<file path="src/rtl/arb_pkg.sv">
// Shared types and the rotating-priority pick used by the 4-way round-robin arbiter.
package arb_pkg;
  localparam int N_REQ = 4;
  localparam int IDX_W = 2;

  typedef enum logic {IDLE = 1'b0, BUSY = 1'b1} arb_state_t;

  // Returns {found, index}: rotate so ptr lands at bit 0, take the lowest set bit, rotate back.
  function automatic logic [IDX_W:0] rr_pick(input logic [N_REQ-1:0] mask,
                                             input logic [IDX_W-1:0] ptr);
    logic [2*N_REQ-1:0] dbl;
    logic [N_REQ-1:0]   rot;
    dbl     = {mask, mask} >> ptr;
    rot     = dbl[N_REQ-1:0];
    rr_pick = '0;
    for (int i = N_REQ - 1; i >= 0; i--)
      if (rot[i]) rr_pick = {1'b1, IDX_W'(i) + ptr};
  endfunction
endpackage

</file>
<file path="src/rtl/onehot_enc4.sv">
// 4-bit one-hot to 2-bit index encoder; zero input encodes to 00.
module onehot_enc4
  import arb_pkg::*;
(
  input  logic [N_REQ-1:0] i_onehot,
  output logic [IDX_W-1:0] o_idx
);
  assign o_idx = {i_onehot[2] | i_onehot[3], i_onehot[1] | i_onehot[3]};
endmodule

</file>
<file path="src/rtl/rr_arb4_ctrl.sv">
// 4-requester round-robin arbiter with registered one-hot grant.
// Optional hold-timeout fairness is compiled in with `define RR_ARB_TIMEOUT_EN.
module rr_arb4_ctrl
  import arb_pkg::*;
#(
  parameter int HOLD_MAX = 8
) (
  input  logic             clk,
  input  logic             rst,
  input  logic [N_REQ-1:0] req,
  output logic [N_REQ-1:0] gnt,
  output logic [IDX_W-1:0] gnt_id,
  output logic             gnt_valid
);
  arb_state_t       r_state, w_state_nxt;
  logic [N_REQ-1:0] r_gnt, w_gnt_nxt;
  logic [IDX_W-1:0] r_ptr, w_ptr_nxt;
  logic [IDX_W-1:0] w_id;
  logic [IDX_W:0]   w_pick;
  logic             w_hold;

  onehot_enc4 u_enc (.i_onehot(r_gnt), .o_idx(w_id));

`ifdef RR_ARB_TIMEOUT_EN
  localparam int CNT_W = $clog2(HOLD_MAX + 1);
  logic [CNT_W-1:0] r_cnt, w_cnt_nxt, w_cnt_inc;
  logic             w_expire;
  assign w_cnt_inc = r_cnt + 1'b1;
  assign w_expire  = (w_cnt_inc >= CNT_W'(HOLD_MAX));
`else
  // HOLD_MAX only matters when the timeout is compiled in.
  localparam int unused_hold_max = HOLD_MAX;
`endif

  assign w_hold = (r_state == BUSY) && req[w_id];

  always_comb begin
    // Current holder is masked out, so one pick covers idle, hand-off and timeout.
    w_pick      = rr_pick(req & ~r_gnt, r_ptr);
    w_gnt_nxt   = r_gnt;
    w_ptr_nxt   = r_ptr;
    w_state_nxt = r_state;
`ifdef RR_ARB_TIMEOUT_EN
    w_cnt_nxt   = r_cnt;
`endif
    if (w_hold) begin
`ifdef RR_ARB_TIMEOUT_EN
      if (w_expire && w_pick[IDX_W]) begin
        w_gnt_nxt = N_REQ'(1) << w_pick[IDX_W-1:0];
        w_ptr_nxt = w_pick[IDX_W-1:0] + 1'b1;
        w_cnt_nxt = '0;
      end else if (w_expire) begin
        w_cnt_nxt = '0;
      end else begin
        w_cnt_nxt = w_cnt_inc;
      end
`endif
    end else if (w_pick[IDX_W]) begin
      w_gnt_nxt   = N_REQ'(1) << w_pick[IDX_W-1:0];
      w_ptr_nxt   = w_pick[IDX_W-1:0] + 1'b1;
      w_state_nxt = BUSY;
`ifdef RR_ARB_TIMEOUT_EN
      w_cnt_nxt   = '0;
`endif
    end else begin
      w_gnt_nxt   = '0;
      w_state_nxt = IDLE;
`ifdef RR_ARB_TIMEOUT_EN
      w_cnt_nxt   = '0;
`endif
    end
  end

  always_ff @(posedge clk or posedge rst) begin
    if (rst) begin
      r_state <= IDLE;
      r_gnt   <= '0;
      r_ptr   <= '0;
`ifdef RR_ARB_TIMEOUT_EN
      r_cnt   <= '0;
`endif
    end else begin
      r_state <= w_state_nxt;
      r_gnt   <= w_gnt_nxt;
      r_ptr   <= w_ptr_nxt;
`ifdef RR_ARB_TIMEOUT_EN
      r_cnt   <= w_cnt_nxt;
`endif
    end
  end

  assign gnt       = r_gnt;
  assign gnt_id    = w_id;
  assign gnt_valid = |r_gnt;
endmodule

</file>
<file path="config.mk">
export PLATFORM = asap7
export DESIGN_NAME = rr_arb4_ctrl
export DESIGN_NICKNAME = d
export VERILOG_FILES = /design/src/rtl/arb_pkg.sv /design/src/rtl/onehot_enc4.sv /design/src/rtl/rr_arb4_ctrl.sv
export SDC_FILE = /design/constraint.sdc
export NUM_CORES = 1
export LEC_CHECK = 0
export ABC_AREA = 1
export BUFFER_PORTS_ARGS = -buffer_cell BUFx2_ASAP7_75t_R
export CAP_MARGIN = 10
export CORE_UTILIZATION = 55
export CORNER = BC
export DETAILED_ROUTE_END_ITERATION = 12
export GPL_ROUTABILITY_DRIVEN = 0
export GPL_TIMING_DRIVEN = 0
export PLACE_DENSITY_LB_ADDON = 0.3
export SLEW_MARGIN = 5
export SYNTH_ARGS = -nofsm -noshare
export SYNTH_HDL_FRONTEND = slang
export SYNTH_SLANG_ARGS = --single-unit
</file>
<file path="constraint.sdc">
# times in ps, capacitances in fF
create_clock -name clk -period 250 [get_ports clk]
set_input_delay 0 -clock clk [delete_from_list [all_inputs] [get_ports clk]]
set_output_delay 0 -clock clk [all_outputs]
set_load 1 [all_outputs]
</file>
==> metrics.md, run 1 <==
| Metric | Value |
|---|---|
| Worst r2r path cells | `11` |
| Total congestion overflow | `0` |
| Kind of end point of the critical path | `register` |
| Die Area | `50.81 um^2` |
| Fin crit period | `209.4 ps` |
| Status | `finished clean` |
| Routed length per placed instance | `1.306 um` |
| Critical Path Fanout Max | `8` |
| Final wirelength | `239 um` |
| Ys flop type | `DFFASRHQNx1` |
| Die width | `7.128 um` |
| Crit-path slowest cell | `DFFASRHQNx1` |
| Peak Freq | `4.775 GHz` |
| Yosys top cell by area | `OAI21x1` |
| Layout area overhead | `18.15%` |
| Period utilisation layout | `0.8377` |
| Drt pass-1 iters | `2` |
| Top Family by Delay on Critical Path | `compound AO/OA/AOI/OAI gates` |
| Startpoint Class | `register` |
| Setup CP Type | `register to register` |
| Capturing point of the worst reg2reg path | `gnt[2]` |
| Syn_area_per_cell | `0.1176 um^2` |
| FF-to-FF Start | `r_ptr[0]` |
| Unique masters post-synth | `24` |
| Fill cells | `139` |
| Gate count of the mapped netlist | `123` |
| Buf/Inv on CP | `3` |
| Ports | `13` |
| Max Transition Viols Final | `0` |
| FP Rows | `18` |
| Critical path arrival | `223 ps` |
| CTS tree | `done` |
| Mapped cell area | `14.46 um^2` |
| CP required | `264 ps` |
| N_diodes | `0` |
| DR DRC count | `0` |
| Crit-path cells | `BUFx12f > INVx11 > AOI21x1 > OAI21x1 > NAND2x2 > INVx1 > NAND2x1 > AOI21x1 > NOR2x2 > NOR2x1 > AO21x2` |
| Max_cap viols | `0` |
| Reg-to-reg slack, setup | `41 ps` |
| DR vias | `1058` |
| Routed vias/inst | `5.781` |
| Cell mode on critical path | `AOI21x1` |
| DPL Wire Length | `212.9 um` |
| Nets | `154` |
| Synth top area cells | `OAI21x1 (19%), DFFASRHQNx1 (18%), AOI21x1 (15%)` |
| Die Span Y | `7.128 um` |
| Final setup TNS | `0 ps` |
| Total Routing Usage GR | `0.06512` |
| Routed Antenna Nets | `0` |
| Most common cell in the synthesized netlist | `OAI21x1` |
| First-pass GRT wire length | `421 um` |
| Least-Margin Pin Slew | `43.42 ps` |
| Post-synthesis async set-or-reset flop share | `1.000` |
| CTS buffer count | `3` |
| Max stage delay on crit path | `48 ps` |
| Final setup vio count | `0` |
| Final Skew | `1.183 ps` |
| Synth cell count leaders | `OAI21x1 (23), AOI21x1 (18), NOR2x1 (16)` |
| Core area | `24.67 um^2` |
| CTS clock-pin slew for the worst setup and hold paths | `11 ps` |
| Path category of the worst min-delay check | `input port to asynchronous set/reset pin` |
| Post_cts resized | `0` |
| Sequential share of the synthesized area | `0.1835` |
| Clock Tree Buf Depth | `2` |
| CTS Root Cell | `BUFx2` |
| Vias in the first global route | `1019` |
| Share of layout cells above drive strength 1 | `0.2993` |
| Hold Violations, Final | `0` |
| Unrepaired setup endpoints after global routing | `no` |
| Clock Sinks | `7` |
| Initial Util | `0.5863` |
| #FFs+latches synth | `7` |
| Iter 0 DRT Violations | `26` |
| Largest net degree at the start of global routing | `11` |
| Top cell type's share of synthesized area | `0.1855` |
| Normalized max-slew margin | `0.8643` |
| H-tree Lvls | `1` |
| Port Buffer Count | `12` |
| Synth warnings | `1` |
| Clk Latency, worst-skew pair | `27 ps` |
-- worst register-to-register path, delay by kind of cell (launching register included) --
family	cells	stage delay [ps]
buffers and inverters	3	40
AOI/OAI and AO/OA	4	66
and+or+nand+nor	4	43
DFF	1	48
-- cell type report --
class	instances	area, um^2	share of cell area
tap	36	1.050	0.06143
clock buffer	4	0.2916	0.01706
sequential	7	2.654	0.1553
multi-input combinational	90	9.725	0.5691
timing repair buffer	14	1.021	0.05973
buffer	6	0.9769	0.05717
inverter	19	1.064	0.06229
tie	7	0.3062	0.01792
-- cell usage in the layout (no fill, tap or decap) --
cell type     n
OAI21x1      23
BUFx2        19
AOI21x1      18
NOR2x1       16
INVx1        14
NAND2x1      13
DFFASRHQNx1   7
TIEHIx1       7
AND2x2        5
NAND2x2       4
NOR2x2        4
BUFx6f        2
BUFx12f       2
INVx2         2
INVx3         2
INVx11        1
BUFx3         1
XNOR2x1       1
AO21x1        1
OA21x2        1
AO21x2        1
AND3x1        1
OAI22x1       1
OR4x1         1
-- metrics by stage --
stage / util / setup WS [ps] / std cells / hold WS (ps) / instance area (um^2)
finish: 0.6927 / 40.57 / 183 / 3.761 / 17.09
detailed placement: 0.6749 / 44.48 / 177 / 8.564 / 16.65
floorplan: - / 53.96 / 129 / -2.557 / 14.73
global placement: 0.6749 / 46.10 / 177 / 8.536 / 16.65
global route: 0.6927 / 34.50 / 183 / 4.835 / 17.09
CTS: 0.6927 / 42.45 / 183 / 3.629 / 17.09
-- worst max-delay path by stage --
stage,startpoint,end,slack [ps],depth (start not counted)
detailed placement,r_ptr[0],gnt[2],44,11
global route,r_ptr[0],gnt[2],35,10
finish,r_ptr[0],gnt[2],41,11
global placement,r_ptr[0],gnt[2],46,11
floorplan,r_ptr[0],gnt[2],54,11
CTS,r_ptr[0],gnt[2],42,11
-- sequential cells by signal (all words and copies together) (netlist names) --
name	cells
gnt	4
r_ptr	2
r_state	1
-- cell families after synthesis --
| kind of cell | Yosys count | synth area share |
|---|---|---|
| simple gates | 44 | 0.2994 |
| xor+xnor | 1 | 0.01210 |
| other cells | 1 | 0.003024 |
| flops | 7 | 0.1835 |
| compound gates | 45 | 0.3609 |
| buf+inv | 25 | 0.1411 |
-- metal layers --
metal | track usage | vias up | wire [um]
M1 | - | 430 | -
M2 | 0.1381 | 574 | 89
M3 | 0.1371 | 44 | 124
M4 | 0.02233 | 10 | 19
M5 | 0.01775 | 0 | 6
M6 | 0 | 0 | 0
M7 | 0 | - | 0
-- what timing repair did --
action                                 4_1_cts  5_1_grt
endpoints found under the hold margin        7        0
hold buffers                                 2        0
setup buffers                                0        0
Power of run 1 is left out: the tool's default activity adds up to more than one toggle a clock period on the data nets, which glitch-free logic cannot reach.
==> run 2: changes to the inputs <==
==> constraint.sdc (replaced) <==
# times in ps, capacitances in fF
create_clock -name clk -period 210 [get_ports clk]
set_input_delay 0 -clock clk [delete_from_list [all_inputs] [get_ports clk]]
set_output_delay 0 -clock clk [all_outputs]
set_load 1 [all_outputs]
==> metrics.md, run 2 (synthesis gave the netlist of run 1 again) <==
| Metric | Value |
|---|---|
| Routed Antenna Nets | `0` |
| Hold Violations, Final | `0` |
| Initial Util | `0.5863` |
| Total Routing Usage GR | `0.06512` |
| Ports | `13` |
| Fin crit period | `204.9 ps` |
| CTS tree | `done` |
| Max_cap viols | `0` |
| Max stage delay on crit path | `42 ps` |
| Peak Freq | `4.881 GHz` |
| Period utilisation layout | `0.9755` |
| Normalized max-slew margin | `0.8644` |
| Layout Cells excl Fill | `189` |
| Reg-to-reg slack, setup | `5 ps` |
| Critical Path Fanout Max | `6` |
| Routed vias/inst | `5.704` |
| CTS Root Cell | `BUFx2` |
| DPL Wire Length | `212.9 um` |
| Core area | `24.67 um^2` |
| Clk Latency, worst-skew pair | `27 ps` |
| Clock Tree Buf Depth | `2` |
| CTS clock-pin slew for the worst setup and hold paths | `11 ps` |
| CTS buffer count | `3` |
| WL M2 | `93 um` |
| Path category of the worst min-delay check | `input port to asynchronous set/reset pin` |
| Startpoint Class | `register` |
| Crit-path cells | `BUFx12 > INVx11 > AOI21x1 > OAI21x1 > NAND2x2 > INVx2 > NAND2x2 > AOI21x1 > NOR2x2 > NOR2x1 > AO21x2` |
| FP Rows | `18` |
| Die Span Y | `7.128 um` |
| Largest net degree at the start of global routing | `11` |
| Placed Instances | `177` |
| Kind of end point of the critical path | `register` |
| Final setup vio count | `0` |
| Setup CP Type | `register to register` |
| H-tree Lvls | `1` |
| Final Skew | `1.191 ps` |
| N_diodes | `0` |
| Iter 0 DRT Violations | `42` |
| Clock Sinks | `7` |
| Unrepaired setup endpoints after global routing | `yes` |
| Total congestion overflow | `0` |
| Drt pass-1 iters | `2` |
| Crit-path slowest cell | `DFFASRHQNx1` |
| DR DRC count | `0` |
| Final wirelength | `255 um` |
| Critical path arrival | `219 ps` |
| Routed length per placed instance | `1.349 um` |
| M4 WL | `19 um` |
| Max reg flops | `4` |
| Least-Margin Pin Slew | `43.40 ps` |
| Port Buffer Count | `12` |
| Die Area | `50.81 um^2` |
| Nets | `160` |
| Post-route cell area | `17.73 um^2` |
| Commonest non-fill, non-tap cell in the layout | `OAI21x1` |
| Vias in the first global route | `1019` |
| Share of layout cells above drive strength 1 | `0.3399` |
| First-pass GRT wire length | `421 um` |
| Area after DPL | `16.65 um^2` |
| Layout area overhead | `22.58%` |
| Most frequent cells in the layout | `OAI21x1 (23), BUFx2 (19), AOI21x1 (18)` |
| Routed wl M3 | `136 um` |
| Status | `finished clean` |
| DR vias | `1078` |
| Max Transition Viols Final | `0` |
| Die width | `7.128 um` |
| CP required | `224 ps` |
-- run 2: layout make-up --
cell class | instances | area, um^2
multi-input cells | 90 | 9.783
plain buffers | 6 | 0.9477
well taps | 36 | 1.050
inverters | 19 | 1.094
repair buffers | 20 | 1.604
flip-flops and latches | 7 | 2.654
clock buffers | 4 | 0.2916
fillers | 142 | 6.940
tie cells | 7 | 0.3062
-- run 2: per-stage QoR --
stage	setup TNS [ps]	hold WS, ps	utilization	setup WS [ps]
floorplan	0	-2.557	-	13.96
global placement	0	8.536	0.6749	6.097
detailed placement	0	8.564	0.6749	4.481
CTS	0	3.629	0.6927	2.452
global route	-3.046	4.835	0.7187	-2.136
finish	0	3.788	0.7187	5.144
-- run 2: metal layers --
layer,global-route usage,part of all wire
M7,0,0
M6,0,0
M5,0.01775,0.024
M4,0.02233,0.075
M3,0.1371,0.53
M2,0.1381,0.36
-- run 2: worst max-delay path, delay by kind of cell (launching register included) --
kind	cells	cell delay, ps
AO/OA/AOI/OAI	4	65
flip-flops	1	42
buffers and inverters	3	40
AND/OR/NAND/NOR	4	38
-- run 2: path summary, 6_finish.rpt --
check / start / to / cells past startpoint
min: rst / r_ptr[0] / 4
max in group asynchronous: rst / r_state / 4
max: r_ptr[0] / gnt[2] / 11
min reg2reg: gnt[0] / gnt[0] / 2
min in group clk: req[2] / r_ptr[0] / 5
max reg2reg: r_ptr[0] / gnt[2] / 11
-- run 2: timing repair --
action | CTS | global route
setup buffers | 0 | 6
resized for setup | 0 | 4
hold buffers | 2 | 0
hold endpoints to repair | 7 | 0
endpoints found under the setup margin | 0 | 3
Power of run 2 is left out for the same reason.
==> run 3: changes to the inputs <==
--- a/config.mk
+++ b/config.mk
@@ -8,7 +8,7 @@
 export ABC_AREA = 1
 export BUFFER_PORTS_ARGS = -buffer_cell BUFx2_ASAP7_75t_R
 export CAP_MARGIN = 10
-export CORE_UTILIZATION = 55
+export CORE_UTILIZATION = 48
 export CORNER = BC
 export DETAILED_ROUTE_END_ITERATION = 12
 export GPL_ROUTABILITY_DRIVEN = 0
@@ -17,4 +17,6 @@
 export SLEW_MARGIN = 5
 export SYNTH_ARGS = -nofsm -noshare
 export SYNTH_HDL_FRONTEND = slang
+export SYNTH_HIERARCHICAL = 1
+export SYNTH_MINIMUM_KEEP_SIZE = 0
 export SYNTH_SLANG_ARGS = --single-unit
==> constraint.sdc (replaced) <==
# times in ps, capacitances in fF
create_clock -name clk -period 180 [get_ports clk]
set_input_delay 0 -clock clk [delete_from_list [all_inputs] [get_ports clk]]
set_output_delay 0 -clock clk [all_outputs]
set_load 1 [all_outputs]
==> metrics.md, run 3 <==
| Metric | Value |
|---|---|
| Status | `finished with violations` |
| Failing checks | `setup timing` |
| First-pass GRT wire length | `465 um` |
| Final worst slack | `-22.39 ps` |
| DPL Wire Length | `196.2 um` |
| Crit-path cells | `BUFx12 > AOI21x1 > INVx2 > AOI21x1 > NOR2x1 > AOI21x1 > NAND2x1 > AOI21x1 > NAND2x1 > NAND3x1` |
| Final setup vio count | `7` |
| Final Skew | `1.252 ps` |
| Clk Latency, worst-skew pair | `27 ps` |
| Peak Freq | `4.941 GHz` |
| Critical Path Fanout Max | `6` |
| Max Transition Viols Final | `0` |
| Die Span Y | `7.199 um` |
| Routed length per placed instance | `1.482 um` |
| Crit-path slowest cell | `DFFASRHQNx1` |
| Ys flop type | `DFFASRHQNx1` |
| Startpoint Class | `register` |
| Clock Sinks | `7` |
| Synth top area cells | `DFFASRHQNx1 (20%), AOI21x1 (17%), NAND2x1 (12%)` |
| Mapped cell area | `12.98 um^2` |
| Max reg flops | `4` |
| Yosys top cell by area | `DFFASRHQNx1` |
| Port Buffer Count | `12` |
| Vias in the first global route | `1032` |
| Post-layout util | `0.7246` |
| DR vias | `1132` |
| Pwr Density | `63420 mW/mm^2` |
| CTS tree | `done` |
| Setup CP Type | `register to register` |
| CTS clock-pin slew for the worst setup and hold paths | `11 ps` |
| Top layer in use | `M5` |
| Kind of end point of the critical path | `register` |
| Clock Tree Buf Depth | `2` |
| Initial Util | `0.5205` |
| Routed vias/inst | `5.805` |
| Largest net degree at the start of global routing | `11` |
| WL M2 | `96 um` |
| H-tree Lvls | `1` |
| Most common cell in the synthesized netlist | `AOI21x1` |
| Drt pass-1 iters | `2` |
| Final total power | `1.146 mW` |
| Max stage delay on crit path | `46 ps` |
| Unrepaired setup endpoints after global routing | `yes` |
| DR DRC count | `0` |
| Final wirelength | `289 um` |
| CTS Root Cell | `BUFx2` |
| Core area | `24.93 um^2` |
| Critical path arrival | `215 ps` |
| Post-synthesis async set-or-reset flop share | `1.000` |
| Total congestion overflow | `0` |
| Least-Margin Pin Slew | `41.31 ps` |
| Path category of the worst min-delay check | `input port to asynchronous set/reset pin` |
| Routed Antenna Nets | `0` |
| Normalized max-slew margin | `0.8709` |
| Period utilisation layout | `1.124` |
| Most frequent cells in the layout | `BUFx3 (19), AOI21x1 (19), BUFx2 (18)` |
| Cell mode on critical path | `AOI21x1` |
| FP Rows | `18` |
| Sequential share of the synthesized area | `0.2045` |
| Hold Violations, Final | `0` |
| Fin crit period | `202.4 ps` |
| Total Routing Usage GR | `0.07080` |
| Routed wl M3 | `155 um` |
| Layout area overhead | `39.22%` |
| Hold slack | `3.834 ps` |
| Maximum VDD drop | `0.02565 V` |
| Reg-to-reg slack, setup | `-22 ps` |
| Die Area | `51.83 um^2` |
| CTS buffer count | `3` |
| Iter 0 DRT Violations | `17` |
| Unique masters post-synth | `21` |
| N_diodes | `0` |
| Synth cell count leaders | `AOI21x1 (19), NAND2x1 (18), INVx1 (16)` |
| #FFs+latches synth | `7` |
| Top cell type's share of synthesized area | `0.2045` |
| Max_cap viols | `0` |
| CP required | `193 ps` |
| Share of layout cells above drive strength 1 | `0.4528` |
| Leak Pwr | `10.51 nW` |
| M4 WL | `32 um` |
| Synth warnings | `33` |
| Ports | `13` |
| Dpl ws | `-36.69 ps` |
| Final setup TNS | `-114.5 ps` |
| Die width | `7.199 um` |
| Syn_area_per_cell | `0.1138 um^2` |
| Nets | `166` |
| Gate count of the mapped netlist | `114` |
[run 3: changes by cell type after synthesis, sizes merged, moves of 5 or more]
cell   change
OAI21     -10
NOR2       -9
NAND2      +8
AO21       +6
AND2       -5
[run 3: critical path, delay by kind of cell (launching register included)]
kind	cells	cell delay [ps]
compound gates	4	54
simple gates	4	51
flops	1	46
buf+inv	2	34
[run 3: cell families (layout without fill, tap and decap cells)]
kind of cell	count (synthesis)	after routing	synth area share
and+or+nand+nor	39	39	0.3022
other	1	7	0.003371
buffers and inverters	25	64	0.1258
AOI/OAI and AO/OA	42	42	0.3640
DFF	7	7	0.2045
[run 3: final timing paths]
| kind | start | depth (start not counted) | to |
|---|---|---|---|
| setup / recovery | r_ptr[0] | 10 | r_ptr[1] |
| hold / removal | rst | 4 | r_state |
| setup reg to reg | r_ptr[0] | 10 | r_ptr[1] |
| hold reg to reg | gnt[1] | 3 | gnt[1] |
| max in group asynchronous | rst | 4 | r_ptr[0] |
| min in group clk | req[3] | 6 | r_state |
[run 3: power by group]
group          switching [mW]  total, mW  leakage, nW  internal [mW]
Sequential             0.0189      0.116        0.794         0.0969
Combinational           0.560      0.980         9.54          0.420
Clock                  0.0207     0.0499        0.174         0.0292
[run 3: final cells by class]
type | instances | area [um^2]
plain buffers | 4 | 0.6124
clock buffers | 4 | 0.2916
fillers | 109 | 6.867
inverters | 20 | 1.123
multi-input cells | 81 | 8.879
flip-flops and latches | 7 | 2.654
well taps | 36 | 1.050
tie cells | 7 | 0.3062
repair buffers | 36 | 3.149
[run 3: routing by layer]
layer | vias to the layer above | GRT usage
M1 | 446 | -
M4 | 4 | 0.01393
M5 | 0 | 0.02178
M7 | - | 0
M3 | 71 | 0.1562
M6 | 0 | 0
M2 | 611 | 0.1486
[run 3: repair_timing]
action,4_1_cts,5_1_grt
setup buffers,14,8
endpoints found under the hold margin,7,0
setup endpoints to repair,7,7
pin swaps,7,15
hold buffers,2,0
gates resized for setup,10,8
[run 3: metrics by stage]
step / std cells / instance area, um^2
floorplan: 120 / 13.34
global placement: 168 / 15.27
detailed placement: 168 / 15.27
CTS: 188 / 17.12
global route: 195 / 18.06
finish: 195 / 18.06
Note: power is estimated with default switching activity, not from simulation.
